==> src/rtl/irq_ctrl_n_if.sv <==
// Register-bus and request/acknowledge signals shared by irq_ctrl_n and the core.
// The master drives writes, ack and EOI. The slave (the controller) returns read data and the request.
interface irq_ctrl_n_if #(
    parameter int VEC_WIDTH  = 3,
    parameter int DATA_WIDTH = 32
);
    logic                  i_we;
    logic [1:0]            i_addr;
    logic [DATA_WIDTH-1:0] i_wdata;
    logic [DATA_WIDTH-1:0] o_rdata;
    logic                  o_req;
    logic [VEC_WIDTH-1:0]  o_vec;
    logic                  i_ack;
    logic                  i_eoi;

    modport master (
        output i_we, i_addr, i_wdata, i_ack, i_eoi,
        input  o_rdata, o_req, o_vec
    );

    modport slave (
        input  i_we, i_addr, i_wdata, i_ack, i_eoi,
        output o_rdata, o_req, o_vec
    );
endinterface

==> src/rtl/irq_ctrl_n.sv <==
// N-line interrupt controller with per-line edge/level mode and in-service nesting.
// It has an ack/EOI handshake and a four-register bank (CTRL, MASK, PEND, ISR).
module irq_ctrl_n #(
    parameter int                   IRQ_LINES  = 8,
    parameter int                   VEC_WIDTH  = 3,
    parameter int                   DATA_WIDTH = 32,
    parameter logic [IRQ_LINES-1:0] EDGE_MASK  = '1
) (
    input  logic                 i_clk,
    input  logic                 i_rst,
    input  logic [IRQ_LINES-1:0] i_irq,
    irq_ctrl_n_if.slave          bus
);

    typedef enum logic {ST_IDLE, ST_REQ} req_state_e;

    localparam logic [1:0] ADDR_CTRL = 2'd0;
    localparam logic [1:0] ADDR_MASK = 2'd1;
    localparam logic [1:0] ADDR_PEND = 2'd2;
    localparam logic [1:0] ADDR_ISR  = 2'd3;

    logic [IRQ_LINES-1:0] sync1_q, sync1_d;
    logic [IRQ_LINES-1:0] sync2_q, sync2_d;
    logic [IRQ_LINES-1:0] prev_q,  prev_d;
    logic [IRQ_LINES-1:0] pend_q,  pend_d;
    logic [IRQ_LINES-1:0] mask_q,  mask_d;
    logic [IRQ_LINES-1:0] isr_q,   isr_d;
    logic                 gie_q,   gie_d;
    req_state_e           state_q, state_d;
    logic [VEC_WIDTH-1:0] vec_q,   vec_d;

    logic [IRQ_LINES-1:0] edge_det;
    logic [IRQ_LINES-1:0] pend_eff;
    logic [IRQ_LINES-1:0] cand_vec;
    logic [IRQ_LINES-1:0] vec_oh;
    logic [VEC_WIDTH-1:0] cand_idx;
    logic [VEC_WIDTH-1:0] isr_idx;
    logic                 cand_valid;
    logic                 cand_elig;
    logic                 frozen_elig;
    logic                 unused_wdata;

    // Upper write-data bits have no register behind them.
    assign unused_wdata = ^bus.i_wdata;

    function automatic logic [VEC_WIDTH-1:0] lowest_idx(input logic [IRQ_LINES-1:0] v);
        lowest_idx = '0;
        for (int i = IRQ_LINES - 1; i >= 0; i--) begin
            if (v[i]) lowest_idx = VEC_WIDTH'(i);
        end
    endfunction

    // NOTE: every always_comb output gets a default first, so no path can infer a latch.
    always_comb begin
        sync1_d  = i_irq;
        sync2_d  = sync1_q;
        prev_d   = sync2_q;
        edge_det = sync2_q & ~prev_q;

        // Level-mode lines are not latched. They mirror the synchroniser every cycle.
        pend_eff   = (pend_q & EDGE_MASK) | (sync2_q & ~EDGE_MASK);
        cand_vec   = pend_eff & mask_q;
        cand_valid = |cand_vec;
        cand_idx   = lowest_idx(cand_vec);
        isr_idx    = lowest_idx(isr_q);

        cand_elig   = gie_q && cand_valid && ((isr_q == '0) || (cand_idx < isr_idx));
        frozen_elig = gie_q && pend_eff[vec_q] && mask_q[vec_q] &&
                      ((isr_q == '0) || (vec_q < isr_idx));

        vec_oh        = '0;
        vec_oh[vec_q] = 1'b1;

        gie_d   = gie_q;
        mask_d  = mask_q;
        pend_d  = pend_q;
        isr_d   = isr_q;
        state_d = state_q;
        vec_d   = vec_q;

        if (bus.i_we) begin
            case (bus.i_addr)
                ADDR_CTRL: gie_d  = bus.i_wdata[0];
                ADDR_MASK: mask_d = bus.i_wdata[IRQ_LINES-1:0];
                ADDR_PEND: pend_d = pend_q & ~bus.i_wdata[IRQ_LINES-1:0];
                default:   ;
            endcase
        end

        // EOI retires the old lowest bit before the ack sets the new one.
        if (bus.i_eoi && (isr_q != '0)) isr_d[isr_idx] = 1'b0;

        case (state_q)
            ST_IDLE: begin
                if (cand_elig) begin
                    state_d = ST_REQ;
                    vec_d   = cand_idx;
                end
            end
            ST_REQ: begin
                if (bus.i_ack) begin
                    state_d = ST_IDLE;
                    isr_d   = isr_d | vec_oh;
                    pend_d  = pend_d & ~vec_oh;
                end else if (!frozen_elig) begin
                    state_d = ST_IDLE;
                end
            end
            default: state_d = ST_IDLE;
        endcase

        // A fresh edge overrides both W1C and ack clears on the same cycle.
        pend_d = (pend_d | edge_det) & EDGE_MASK;

        bus.o_rdata = '0;
        case (bus.i_addr)
            ADDR_CTRL: bus.o_rdata = DATA_WIDTH'(gie_q);
            ADDR_MASK: bus.o_rdata = DATA_WIDTH'(mask_q);
            ADDR_PEND: bus.o_rdata = DATA_WIDTH'(pend_eff);
            ADDR_ISR:  bus.o_rdata = DATA_WIDTH'(isr_q);
            default:   bus.o_rdata = '0;
        endcase
    end

    assign bus.o_req = (state_q == ST_REQ);
    assign bus.o_vec = vec_q;

    // NOTE: sequential state uses non-blocking assignments, so every flop samples pre-edge values.
    always_ff @(posedge i_clk) begin
        if (i_rst) begin
            sync1_q <= '0;
            sync2_q <= '0;
            prev_q  <= '0;
            pend_q  <= '0;
            mask_q  <= '0;
            isr_q   <= '0;
            gie_q   <= 1'b0;
            state_q <= ST_IDLE;
            vec_q   <= '0;
        end else begin
            sync1_q <= sync1_d;
            sync2_q <= sync2_d;
            prev_q  <= prev_d;
            pend_q  <= pend_d;
            mask_q  <= mask_d;
            isr_q   <= isr_d;
            gie_q   <= gie_d;
            state_q <= state_d;
            vec_q   <= vec_d;
        end
    end

endmodule

==> src/flat_wrapper.sv <==
// flat-port wrapper written by rule: the top's interface ports become plain ports
module irq_ctrl_n_flat 
#(
    parameter int                   IRQ_LINES  = 8,
    parameter int                   VEC_WIDTH  = 3,
    parameter int                   DATA_WIDTH = 32,
    parameter logic [IRQ_LINES-1:0] EDGE_MASK  = '1
)
  (i_clk, i_rst, i_irq, bus_i_we, bus_i_addr, bus_i_wdata, bus_i_ack, bus_i_eoi, bus_o_rdata, bus_o_req, bus_o_vec);
  irq_ctrl_n_if #(.VEC_WIDTH(VEC_WIDTH), .DATA_WIDTH(DATA_WIDTH)) bus_i ();
  input  logic i_clk;
  input  logic i_rst;
  input  logic [IRQ_LINES-1:0] i_irq;
  input wire logic [$bits(bus_i.i_we)-1:0] bus_i_we;
  input wire logic [$bits(bus_i.i_addr)-1:0] bus_i_addr;
  input wire logic [$bits(bus_i.i_wdata)-1:0] bus_i_wdata;
  input wire logic [$bits(bus_i.i_ack)-1:0] bus_i_ack;
  input wire logic [$bits(bus_i.i_eoi)-1:0] bus_i_eoi;
  output wire logic [$bits(bus_i.o_rdata)-1:0] bus_o_rdata;
  output wire logic [$bits(bus_i.o_req)-1:0] bus_o_req;
  output wire logic [$bits(bus_i.o_vec)-1:0] bus_o_vec;
  assign bus_i.i_we = bus_i_we;
  assign bus_i.i_addr = bus_i_addr;
  assign bus_i.i_wdata = bus_i_wdata;
  assign bus_i.i_ack = bus_i_ack;
  assign bus_i.i_eoi = bus_i_eoi;
  assign bus_o_rdata = bus_i.o_rdata;
  assign bus_o_req = bus_i.o_req;
  assign bus_o_vec = bus_i.o_vec;
  irq_ctrl_n #(.IRQ_LINES(IRQ_LINES), .VEC_WIDTH(VEC_WIDTH), .DATA_WIDTH(DATA_WIDTH), .EDGE_MASK(EDGE_MASK)) u_core (.i_clk(i_clk), .i_rst(i_rst), .i_irq(i_irq), .bus(bus_i));
endmodule
==> config.mk <==
export PLATFORM = asap7
export DESIGN_NAME = irq_ctrl_n_flat
export DESIGN_NICKNAME = d
export VERILOG_FILES = /design/src/rtl/irq_ctrl_n_if.sv /design/src/rtl/irq_ctrl_n.sv /design/src/flat_wrapper.sv
export SDC_FILE = /design/constraint.sdc
export NUM_CORES = 1
export LEC_CHECK = 0
export BUFFER_PORTS_ARGS = -buffer_cell BUFx2_ASAP7_75t_R
export CAP_MARGIN = 20
export CORE_UTILIZATION = 35
export CORNER = TC
export CTS_CLUSTER_DIAMETER = 5
export DETAILED_ROUTE_END_ITERATION = 6
export GPL_TIMING_DRIVEN = 0
export HOLD_SLACK_MARGIN = 3.0
export RECOVER_POWER = 25
export SLEW_MARGIN = 20
export SYNTH_ARGS = -nofsm -noshare
export SYNTH_HDL_FRONTEND = slang
export SYNTH_SLANG_ARGS = --single-unit
==> constraint.sdc <==
# times in ps, capacitances in fF
create_clock -name i_clk -period 340 [get_ports i_clk]
set_input_delay 17 -clock i_clk [delete_from_list [all_inputs] [get_ports i_clk]]
set_output_delay 17 -clock i_clk [all_outputs]
set_load 2 [all_outputs]
# == Word-level counts from Yosys, hierarchy flattened ==
# Index checks and enable logic that the tools add are counted.
# op_classes
multipliers,0
eq_ne,3
mux,36
div,0
n_bitwise,12
reduce_logical,17
n_shift,0
n_lt_le_gt_ge,6
add_sub_neg,0
# op_table
op,count
32-bit case mux with 4 select lines,1
8-bit two-way mux,7
3-bit two-way mux,16
8-bit AND,5
8-bit NOT,4
8-bit OR,2
1-bit logical AND,8
8-bit zero test,1
"3-bit by 4-bit less-than comparator with 1-bit output, second input constant",2
8-bit nonzero test,1
8-bit OR reduction,1
1-bit two-way mux,7
1-bit binary-select mux with 3-bit select,2
1-bit demux with 3-bit select,2
"3-bit by 1-bit greater-or-equal comparator with 1-bit output, second input constant",2
3-bit less-than comparator,2
2-bit AND reduction,3
"2-bit == test, second input constant",2
"2-bit by 1-bit == test with 1-bit output, second input constant",1
2-bit zero test,1
1-bit logical OR,2
1-bit case mux with 2 select lines,1
1-bit NOT,1
# totals
memories,0
register_bits,53
rom_bits,0
inputBits,47
mem_bits_rw,0
latch_bits,0
elab_cells,83

# == Logic depth before layout (Yosys ltp) ==
# Gate-level depths: netlist (run 1).
# logic_depth
ltp_word,18
ltp_mapped,7
mapped_depth_nobuf,6

# == Worst setup path after synthesis (run 1) ==
# No wires, ideal clock.
# synth_path
path_type,register to register
from,reg u_core.pend_q[0] (netlist: u_core.pend_eff[0])
to,reg u_core.vec_q[0] (netlist: u_core.bus.o_vec[0])
stages_incl_launch_ff,8
arrival_ps,244.4
required_ps,318.4
setup_ps,21.6
slack_ps,74.0
synth_period_minus_slack_ps,266.0
cell_sequence,DFFHQNx1 BUFx6f NOR2x2 OR4x1 OA211x2 AO32x1 OA211x2 AOI211x1
# synth_via
elab_chain_len,6
# synth_lines
element,line,source
from (decl),irq_ctrl_n.sv:25,"logic [IRQ_LINES-1:0] pend_q, pend_d;"
from (signal assigned),irq_ctrl_n.sv:144,pend_q <= pend_d;
8-bit AND (*),irq_ctrl_n.sv:62,cand_vec = pend_eff & mask_q;
3-bit two-way mux,irq_ctrl_n.sv:49,if (v[i]) lowest_idx = VEC_WIDTH'(i);
3-bit less-than comparator,irq_ctrl_n.sv:67,cand_elig = gie_q && cand_valid && ((isr_q == '0) || (cand_idx < isr_idx));
1-bit logical OR,irq_ctrl_n.sv:67,
1-bit logical AND,irq_ctrl_n.sv:67,
2-bit AND reduction (no source line),-,
to (signal assigned),irq_ctrl_n.sv:149,vec_q <= vec_d;
to (decl),irq_ctrl_n.sv:30,"logic [VEC_WIDTH-1:0] vec_q, vec_d;"
# Mark *: on every way between the ends. The rest lies on a longest branch, timed or not.
# A chain may end at the register's enable or synchronous reset.

# == Worst setup path in the final report (run 1) ==
# Ends and elaborated chain as after synthesis.

==> results.cfg, run 1 <==
[cts]
ctsResizeCount = 0
clk_path_buf_depth = 2
clock-sinks = 53
clk_latency_ps = 61
cts_root_buffer = BUFx4
cts_buffers = 5
clk_transition_reported_paths_ps = 33
cts_setup_buffers = 0
cts_tree = built
htree_levels = 2

[routing]
ant_nets = 0
wl_per_cell_um = 1.72
wl_m3_um = 419
drt_iter0_markers = 93
drt-pass1-iter-count = 2
drc = 0
wl_m4_um = 72
finalWirelength_um = 879
vias = 3119
drt-m2-wl_um = 354
via_per_inst = 6.12

[synth]
synth_seq_cells = 53
yosys_warnings = 1
async_reset_ff_frac = 0
yosysTopAreaCell = DFFHQNx1
yosys-top-cells-count = DFFHQNx1 (53), BUFx2 (36), NAND2x1 (35), OA211x2 (27), INVx1 (26)
syn_area_sq_um = 41.7
synth_cell_types = 34
synth_area_per_cell_sq_um = 0.128
synthCells = 326
yosys.area.top_type_share = 0.371
synth_flop_cell = DFFHQNx1
synth.area.top_cells = DFFHQNx1 (37%), OA211x2 (7.6%), NAND2x1 (7.3%)
synth.most_common_cell = DFFHQNx1
seq_area_frac_synth = 0.371

[global_routing]
grt_pass1_vias = 2991
grt_pass1_wl_um = 1410
grt-ovfl-total = 0
grt_max_degree = 20
track_usage = 0.0657

[job]
maxCapViolCount = 0

[setup_path]
worstReg2RegEnd = u_core.bus.o_vec[0]$_SDFFE_PP0P_
r2r_start = u_core.pend_eff[0]$_SDFF_PP0_
cpMaxStageDelayCell = DFFHQNx1
startpoint_type = flip-flop
crit_required_ps = 386
cpMostUsedCell = OA211x2
r2r_setup_slack_ps = 57
critPathMaxStageDelay_ps = 59
rr_worst_depth = 7
crit_fanout = 6
endpoint_kind = flip-flop
arrival_ps = 329
crit_chain = BUFx6f, NOR2x2, OR4x1, OA211x2, AO32x1, OA211x2, AOI211x1
critPathKind = reg -> reg

[power_and_ir_drop]
power_density_nw_per_um2 = 6950
internal_power_w = 0.000255
clkPwrFrac = 0.287
p_sw_frac = 0.289
power_switching_w = 0.000103
peakVddDrop_mv = 2.33
power.share.combinational = 0.167
p_leak_nw = 46.7
p_seq_frac = 0.546

[layout]
layout.nets = 476
drive_above_1_share = 0.430
multi_input_area_sq_um = 21.2
num_antenna_cells = 0
seq_area_sq_um = 15.5
finalInstanceArea_sq_um = 51.5
final_cells = 510
area_growth_pct = 23.7
n_fill_cell = 623

[sta]
rsz0062_at_grt = false
post-route-min-period_ps = 283
finalCritPeriodShare = 0.833
tns_ps = 0
fmax_ghz = 3.53
setup_ws_ps = 56.9
setup_violations = 0
slew_headroom = 0.786
report.final.hold_viol_count = 0
skew_ps = 4.68
drv_slew = 0
max_slew.worst_pin.slew_ps = 68.6

[floorplanning]
core_sq_um = 117
start_util = 0.355
die_h_um = 12.9
ioPinCount = 83
die_w_um = 12.9
fp-row-count = 40
die_area_sq_um = 167

[placement]
placed_area_sq_um = 47.4
globalplace.congestion = 0.544
hpwl_um = 695
dp.cells = 462
io_buffers = 33
place_ws_ps = 64.1

[hold_path]
min-delay-start = bus_i_wdata[1]
hp-class = in -> reg
hold_end = u_core.pend_eff[1]$_SDFF_PP0_
min_path_cells = 4

[run_status]
status = finished clean
final cells by class:
class,instances,share of cell area
timing repair buffer,73,0.103
multi-input combinational,200,0.412
tie,24,0.0204
clock buffer,5,0.00990
tap,80,0.0453
sequential,53,0.300
inverter,26,0.0221
clock inverter,3,0.0150
buffer,46,0.0719
how the worst max path moves through the flow:
| stage | from | endpoint | slack, ps | cells past startpoint |
|---|---|---|---|---|
| 2_1_floorplan | u_core.pend_eff[0]$_SDFF_PP0_ | u_core.bus.o_vec[0]$_SDFFE_PP0P_ | 74 | 7 |
| 3_3_place_gp | u_core.pend_eff[0]$_SDFF_PP0_ | u_core.bus.o_vec[0]$_SDFFE_PP0P_ | 67 | 7 |
| 3_5_place_dp | u_core.pend_eff[2]$_SDFF_PP0_ | u_core.bus.o_vec[0]$_SDFFE_PP0P_ | 64 | 7 |
| 4_1_cts | u_core.pend_eff[0]$_SDFF_PP0_ | u_core.bus.o_vec[0]$_SDFFE_PP0P_ | 60 | 7 |
| 5_1_grt | u_core.pend_eff[0]$_SDFF_PP0_ | u_core.bus.o_vec[0]$_SDFFE_PP0P_ | 51 | 7 |
| 6_report | u_core.pend_eff[0]$_SDFF_PP0_ | u_core.bus.o_vec[0]$_SDFFE_PP0P_ | 57 | 7 |
power by group through the flow:
stage | Sequential (W) | Combinational (W) | Clock (W)
4_1_cts | 0.000195 | 0.0000597 | 0.000104
6_report | 0.000195 | 0.0000599 | 0.000103
5_1_grt | 0.000196 | 0.0000631 | 0.000109
3_3_place_gp | 0.000203 | 0.0000522 | 0
3_5_place_dp | 0.000203 | 0.0000525 | 0
2_1_floorplan | 0.000203 | 0.0000413 | 0
worst max-delay path: cells and delay by family (launching register included):
family | cells | cell delay (ps)
buffers and inverters | 1 | 24
AO/OA/AOI/OAI | 4 | 131
AND/OR/NAND/NOR | 2 | 52
flip-flops | 1 | 59
routing by layer:
metal	part of all wire	vias to the layer above	global-route usage
M1	-	1279	-
M7	0	-	0
M6	0	0	0
M2	0.40	1650	0.147
M3	0.48	152	0.131
M5	0.036	0	0.0196
M4	0.082	38	0.0226
per-stage QoR:
stage	total power, W	hold slack, ps	utilization
6_report	0.000358	3.73	0.440
5_1_grt	0.000368	3.87	0.440
4_1_cts	0.000359	3.78	0.439
3_5_place_dp	0.000256	39.7	0.404
3_3_place_gp	0.000256	39.6	0.404
2_1_floorplan	0.000244	23.0	-
repair_timing:
action,in CTS,in global routing
setup endpoints to repair,0,0
endpoints found under the hold margin,34,2
hold buffers,38,2
cells in the final DEF (no fill, tap or decap), types with 3 or more instances in the layout:
master	netlist	routed
OR2x2	4	4
AOI21x1	10	10
AND3x1	7	7
DFFHQNx1	53	53
NOR2x1	24	24
AO32x1	4	4
AND2x2	14	14
AOI211x1	9	9
OA211x2	27	27
BUFx4f	6	4
INVx1	26	26
OAI22x1	4	4
OAI21x1	3	3
AO21x1	15	15
BUFx2	36	111
BUFx4	0	5
TIELOx1	1	24
NAND2x1	35	35
AO22x1	8	8
OR3x1	16	16
AO21x2	3	3
sequential cells by signal (all words and copies together), names as in the netlist:
| register | count |
|---|---|
| u_core.pend_eff | 8 |
| u_core.gie_q | 1 |
| u_core.mask_q | 8 |
| u_core.prev_d | 8 |
| u_core.sync1_q | 8 |
| u_core.isr_q | 8 |
| u_core.bus.o_vec | 3 |
| u_core.prev_q | 8 |
| u_core.bus.o_req | 1 |
logic make-up (layout without fill, tap and decap cells):
| group | after synthesis | in the layout | synth area share |
|---|---|---|---|
| AOI/OAI and AO/OA | 93 | 93 | 0.279 |
| and+or+nand+nor | 107 | 107 | 0.231 |
| DFF | 53 | 53 | 0.371 |
| other | 1 | 24 | 0.00105 |
| buffers and inverters | 72 | 153 | 0.118 |
Power figures use the tool's default switching activity.
==> run 2: changes to the inputs <==
clock period = 240 ps   (was 340 ps; I/O delays follow)
==> run 2 against run 1 <==
  * The flow now finishes with violations (negative setup slack)
  * Hold slack improved by 0.47 ps
  * Clock skew barely moved
  * Sequential power rose by 42%
  * Die area did not move
  * Setup slack got worse by 91 ps
  * Sequential share of layout area fell by 1.4 points
  * Maximum frequency rose by 3.5%
  * Critical path type unchanged
==> results.cfg, run 2 (synthesis gave the netlist of run 1 again) <==
[run_status]
status = finished, violations left
failed_checks = negative setup slack

[routing]
drc = 0
ant_nets = 0
drt_iter0_markers = 71
vias = 3241
drt-pass1-iter-count = 4
wl_per_cell_um = 1.67
finalWirelength_um = 901
via_per_inst = 6.00

[sta]
slew_headroom = 0.786
max_slew.worst_pin.slew_ps = 68.5
finalCritPeriodShare = 1.14
report.final.hold_viol_count = 0
post-route-min-period_ps = 274
rsz0062_at_grt = true
skew_ps = 4.69
whs_ps = 4.19
fmax_ghz = 3.65
setup_ws_ps = -33.6
setup_violations = 8
tns_ps = -165
drv_slew = 0

[placement]
place_ws_ps = -34.5
placed_area_sq_um = 47.4
hpwl_um = 694
dp.cells = 462
globalplace.congestion = 0.548
io_buffers = 33

[global_routing]
track_usage = 0.0677
grt_pass1_wl_um = 1460
grt_pass1_vias = 3078
grt_max_degree = 19
grt-ovfl-total = 0

[cts]
cts_tree = built
cts_root_buffer = BUFx4
clock-sinks = 53
cts_buffers = 5
clk_path_buf_depth = 2
clk_latency_ps = 61
htree_levels = 2
clk_transition_reported_paths_ps = 33

[job]
maxCapViolCount = 0

[setup_path]
critPathKind = reg -> reg
crit_required_ps = 289
arrival_ps = 323
startpoint_type = flip-flop
endpoint_kind = flip-flop
crit_fanout = 5

[power_and_ir_drop]
peakVddDrop_mv = 3.29
power_density_nw_per_um2 = 9430
p_leak_nw = 52.9

[layout]
final_cell_mix = BUFx2 (107), DFFHQNx1 (49), NAND2x1 (35)
final_common_cell = BUFx2
drive_above_1_share = 0.480
num_antenna_cells = 0
final_cells = 540
finalInstanceArea_sq_um = 54.3
layout.nets = 506
area_growth_pct = 30.2

[floorplanning]
fp-row-count = 40
die_w_um = 12.9
start_util = 0.355
ioPinCount = 83
die_h_um = 12.9
core_sq_um = 117
die_area_sq_um = 167

[hold_path]
hp-class = in -> reg
run 2: changes by cell type in the layout (fill, tap and decap cells not counted), moves of 2 or more:
| cell | before | now |
|---|---|---|
| BUFx2 | 111 | 107 |
| BUFx3 | 2 | 32 |
| BUFx6f | 2 | 6 |
| DFFHQNx1 | 53 | 49 |
| DFFHQNx2 | 0 | 4 |
| INVx1 | 26 | 24 |
| INVx2 | 0 | 2 |
run 2: area by class of cell:
cell class / count / area, sq um
tie cells: 24 / 1.05
clock inverters: 3 / 0.510
flip-flops and latches: 53 / 15.5
clock buffers: 5 / 0.510
well taps: 80 / 2.33
plain buffers: 46 / 3.85
inverters: 26 / 1.17
multi-input cells: 200 / 21.2
fillers: 592 / 63.0
repair buffers: 103 / 8.09
run 2: power by group:
group | internal [W] | switching, W
logic | 0.0000522 | 0.0000444
clock network | 0.0000462 | 0.0000922
registers | 0.000269 | 0.00000713
run 2: worst max-delay path: stages, from the launching register on:
cell      delay (ps)
DFFHQNx1          60
BUFx6f            22
NOR2x1            10
OR4x1             36
OA211x2           40
AO32x1            39
OAI21x1           28
AO21x2            26
run 2: layer usage:
layer,vias up,global-route usage,routed length (um)
M2,1723,0.155,371
M7,-,0,0
M1,1339,-,-
M3,144,0.138,436
M6,0,0,0
M4,35,0.0195,64
M5,0,0.0171,29
run 2: stage by stage:
stage,utilization,power [W]
floorplan,-,0.000346
global placement,0.404,0.000362
detailed placement,0.404,0.000363
CTS,0.452,0.000509
global route,0.463,0.000526
finish,0.463,0.000512
run 2: path summary, 6_finish.rpt:
path | startpoint | end | slack, ps | depth (start not counted)
worst max-delay path | u_core.mask_q[2]$_SDFFE_PP0P_ | u_core.bus.o_vec[2]$_SDFFE_PP0P_ | -34 | 7
worst min-delay path | bus_i_wdata[4] | u_core.pend_eff[4]$_SDFF_PP0_ | 4 | 4
worst max register to register | u_core.mask_q[2]$_SDFFE_PP0P_ | u_core.bus.o_vec[2]$_SDFFE_PP0P_ | -34 | 7
worst min register to register | u_core.sync1_q[4]$_SDFF_PP0_ | u_core.prev_d[4]$_SDFF_PP0_ | 44 | 1
run 2: repair_timing:
| action | CTS | global route |
|---|---|---|
| endpoints found under the hold margin | 34 | 0 |
| hold buffers | 44 | 0 |
| resized for setup | 11 | 7 |
| endpoints found under the setup margin | 9 | 11 |
| setup buffers | 13 | 13 |
| pin swaps | 6 | 3 |
==> run 3: changes to the inputs <==
BUFFER_PORTS_ARGS = default   (was -buffer_cell BUFx2_ASAP7_75t_R)
DONT_BUFFER_PORTS = 1   (was default)
==> run 3 against run 2 <==
  * Design area fell by 2.5%
  * Clock power rose by 5%
  * Clock skew rose by 0.20 ps
  * Clock-buffer cell count did not move
  * Wire length rose by 5.0%
  * Critical endpoint is now u_core.bus.o_vec[1]$_SDFFE_PP0P_
  * Global-route usage rose by 0.080 points
  * Maximum frequency fell by 1.0%
  * First-iteration DRC count fell by 31%
  * Register-to-register slack got worse by 3 ps
  * Highest routed layer unchanged
  * Setup slack got worse by 2.8 ps
  * Largest cell class unchanged
  * The flow still finishes with violations (negative setup slack)
  * Sequential share of layout area rose by 0.68 points
  * Critical path depth did not move
==> results.cfg, run 3 (synthesis gave the netlist of run 1 again) <==
[sta]
finalCritPeriodShare = 1.15
drv_slew = 0
report.final.hold_viol_count = 0
tns_ps = -130
setup_violations = 5
post-route-min-period_ps = 276
rsz0062_at_grt = true
slew_headroom = 0.761
setup_ws_ps = -36.4
skew_ps = 4.89
fmax_ghz = 3.62
max_slew.worst_pin.slew_ps = 76.4

[cts]
clk_transition_reported_paths_ps = 33
cts_buffers = 5
htree_levels = 2
clock-sinks = 53
clk_path_buf_depth = 2
cts_tree = built
clk_latency_ps = 61
cts_root_buffer = BUFx4

[global_routing]
grt_pass1_wl_um = 1450
grt_max_degree = 20
grt_pass1_vias = 2998
grt-ovfl-total = 0
track_usage = 0.0685

[routing]
drt_iter0_markers = 49
drt-pass1-iter-count = 2
vias = 3238
drc = 0
wl_m4_um = 79
finalWirelength_um = 946
highest_layer = M5
wl_per_cell_um = 1.80
drt-m2-wl_um = 367
wl_m3_um = 467
ant_nets = 0
via_per_inst = 6.14

[setup_path]
startpoint_type = flip-flop
cpMaxStageDelayCell = DFFHQNx1
critPathKind = reg -> reg
arrival_ps = 327
crit_fanout = 4
crit_chain = BUFx6f, NOR2x1, OR4x1, OA211x2, AO32x1, OAI21x1, AO21x2
critPathMaxStageDelay_ps = 59
path_delay_family = compound AO/OA/AOI/OAI gates
endpoint_kind = flip-flop
path_buf_inv = 1
crit_required_ps = 290

[placement]
hpwl_um = 693
io_buffers = 0
globalplace.congestion = 0.548
place_ws_ps = -34.5
placed_area_sq_um = 45.0

[floorplanning]
fp-row-count = 40
die_w_um = 12.9
die_area_sq_um = 167
start_util = 0.355
ioPinCount = 83
core_sq_um = 117
die_h_um = 12.9

[run_status]
failed_checks = negative setup slack
status = finished, violations left

[layout]
drive_above_1_share = 0.456
finalInstanceArea_sq_um = 52.9
layout.nets = 493
final_cell_mix = BUFx2 (110), DFFHQNx1 (51), NAND2x1 (35)
final_common_cell = BUFx2
num_antenna_cells = 0
n_fill_cell = 593
area_growth_pct = 27.0

[power_and_ir_drop]
power_density_nw_per_um2 = 9700
peakVddDrop_mv = 3.64
p_leak_nw = 50.7

[job]
maxCapViolCount = 0

[hold_path]
hp-class = in -> reg
## run 3: cell count changes in the layout (fill, tap and decap cells not counted), sizes merged
| cell | before | now |
|---|---|---|
| CKINVDC | 1 | 0 |
| BUF | 154 | 141 |
| INV | 28 | 29 |
## run 3: through the flow
| stage | util | hold WS (ps) | power, W | instances |
|---|---|---|---|---|
| 6_report | 0.451 | 4.16 | 0.000513 | 527 |
| 5_1_grt | 0.451 | 3.58 | 0.000526 | 527 |
| 4_1_cts | 0.447 | 3.10 | 0.000512 | 521 |
| 3_5_place_dp | 0.384 | 18.2 | 0.000352 | 429 |
| 3_3_place_gp | 0.384 | 18.1 | 0.000352 | 429 |
| 2_1_floorplan | - | 18.0 | 0.000346 | 349 |
## run 3: final cells by class
class,count,area [sq um],area share
Clock buffer,5,0.510,0.00964
Tie cell,24,1.05,0.0198
Timing Repair Buffer,90,6.91,0.131
Clock inverter,3,0.365,0.00689
Buffer,46,3.88,0.0733
Multi-Input combinational cell,200,21.2,0.401
Sequential cell,53,15.5,0.293
Inverter,26,1.14,0.0215
Tap cell,80,2.33,0.0441
## run 3: power by group
part	switching (W)	internal (W)	leakage, nW	total, W
registers	0.00000744	0.000269	11.9	0.000277
logic	0.0000436	0.0000483	37.7	0.0000919
clock network	0.0000966	0.0000480	1.08	0.000145
total	0.000148	0.000366	50.7	0.000513
## run 3: per-layer routing
metal | vias up | global-route usage
M2 | 1711 | 0.150
M6 | 0 | 0
M1 | 1313 | -
M7 | - | 0
M4 | 35 | 0.0190
M3 | 179 | 0.144
M5 | 0 | 0.0189
## run 3: worst paths after layout
| path | from | to | slack, ps | cells past startpoint |
|---|---|---|---|---|
| worst max-delay path | u_core.pend_eff[2]$_SDFF_PP0_ | u_core.bus.o_vec[1]$_SDFFE_PP0P_ | -36 | 7 |
| worst min-delay path | i_rst | u_core.prev_d[2]$_SDFF_PP0_ | 4 | 4 |
| worst max register to register | u_core.pend_eff[2]$_SDFF_PP0_ | u_core.bus.o_vec[1]$_SDFFE_PP0P_ | -36 | 7 |
| worst min register to register | u_core.sync1_q[3]$_SDFF_PP0_ | u_core.prev_d[3]$_SDFF_PP0_ | 45 | 1 |
## run 3: what timing repair did
action,4_1_cts,5_1_grt
gates resized for setup,6,1
endpoints found under the setup margin,4,7
endpoints found under the hold margin,46,0
pin swaps,7,5
hold buffers,74,0
gates cloned,0,0
setup buffers,10,6
## run 3: worst reg2reg max path, stage delays in order (launching register included)
cell and delay, ps:
DFFHQNx1 59, BUFx6f 21, NOR2x1 12, OR4x1 39, OA211x2 41, AO32x1 39
OAI21x1 27, AO21x2 28
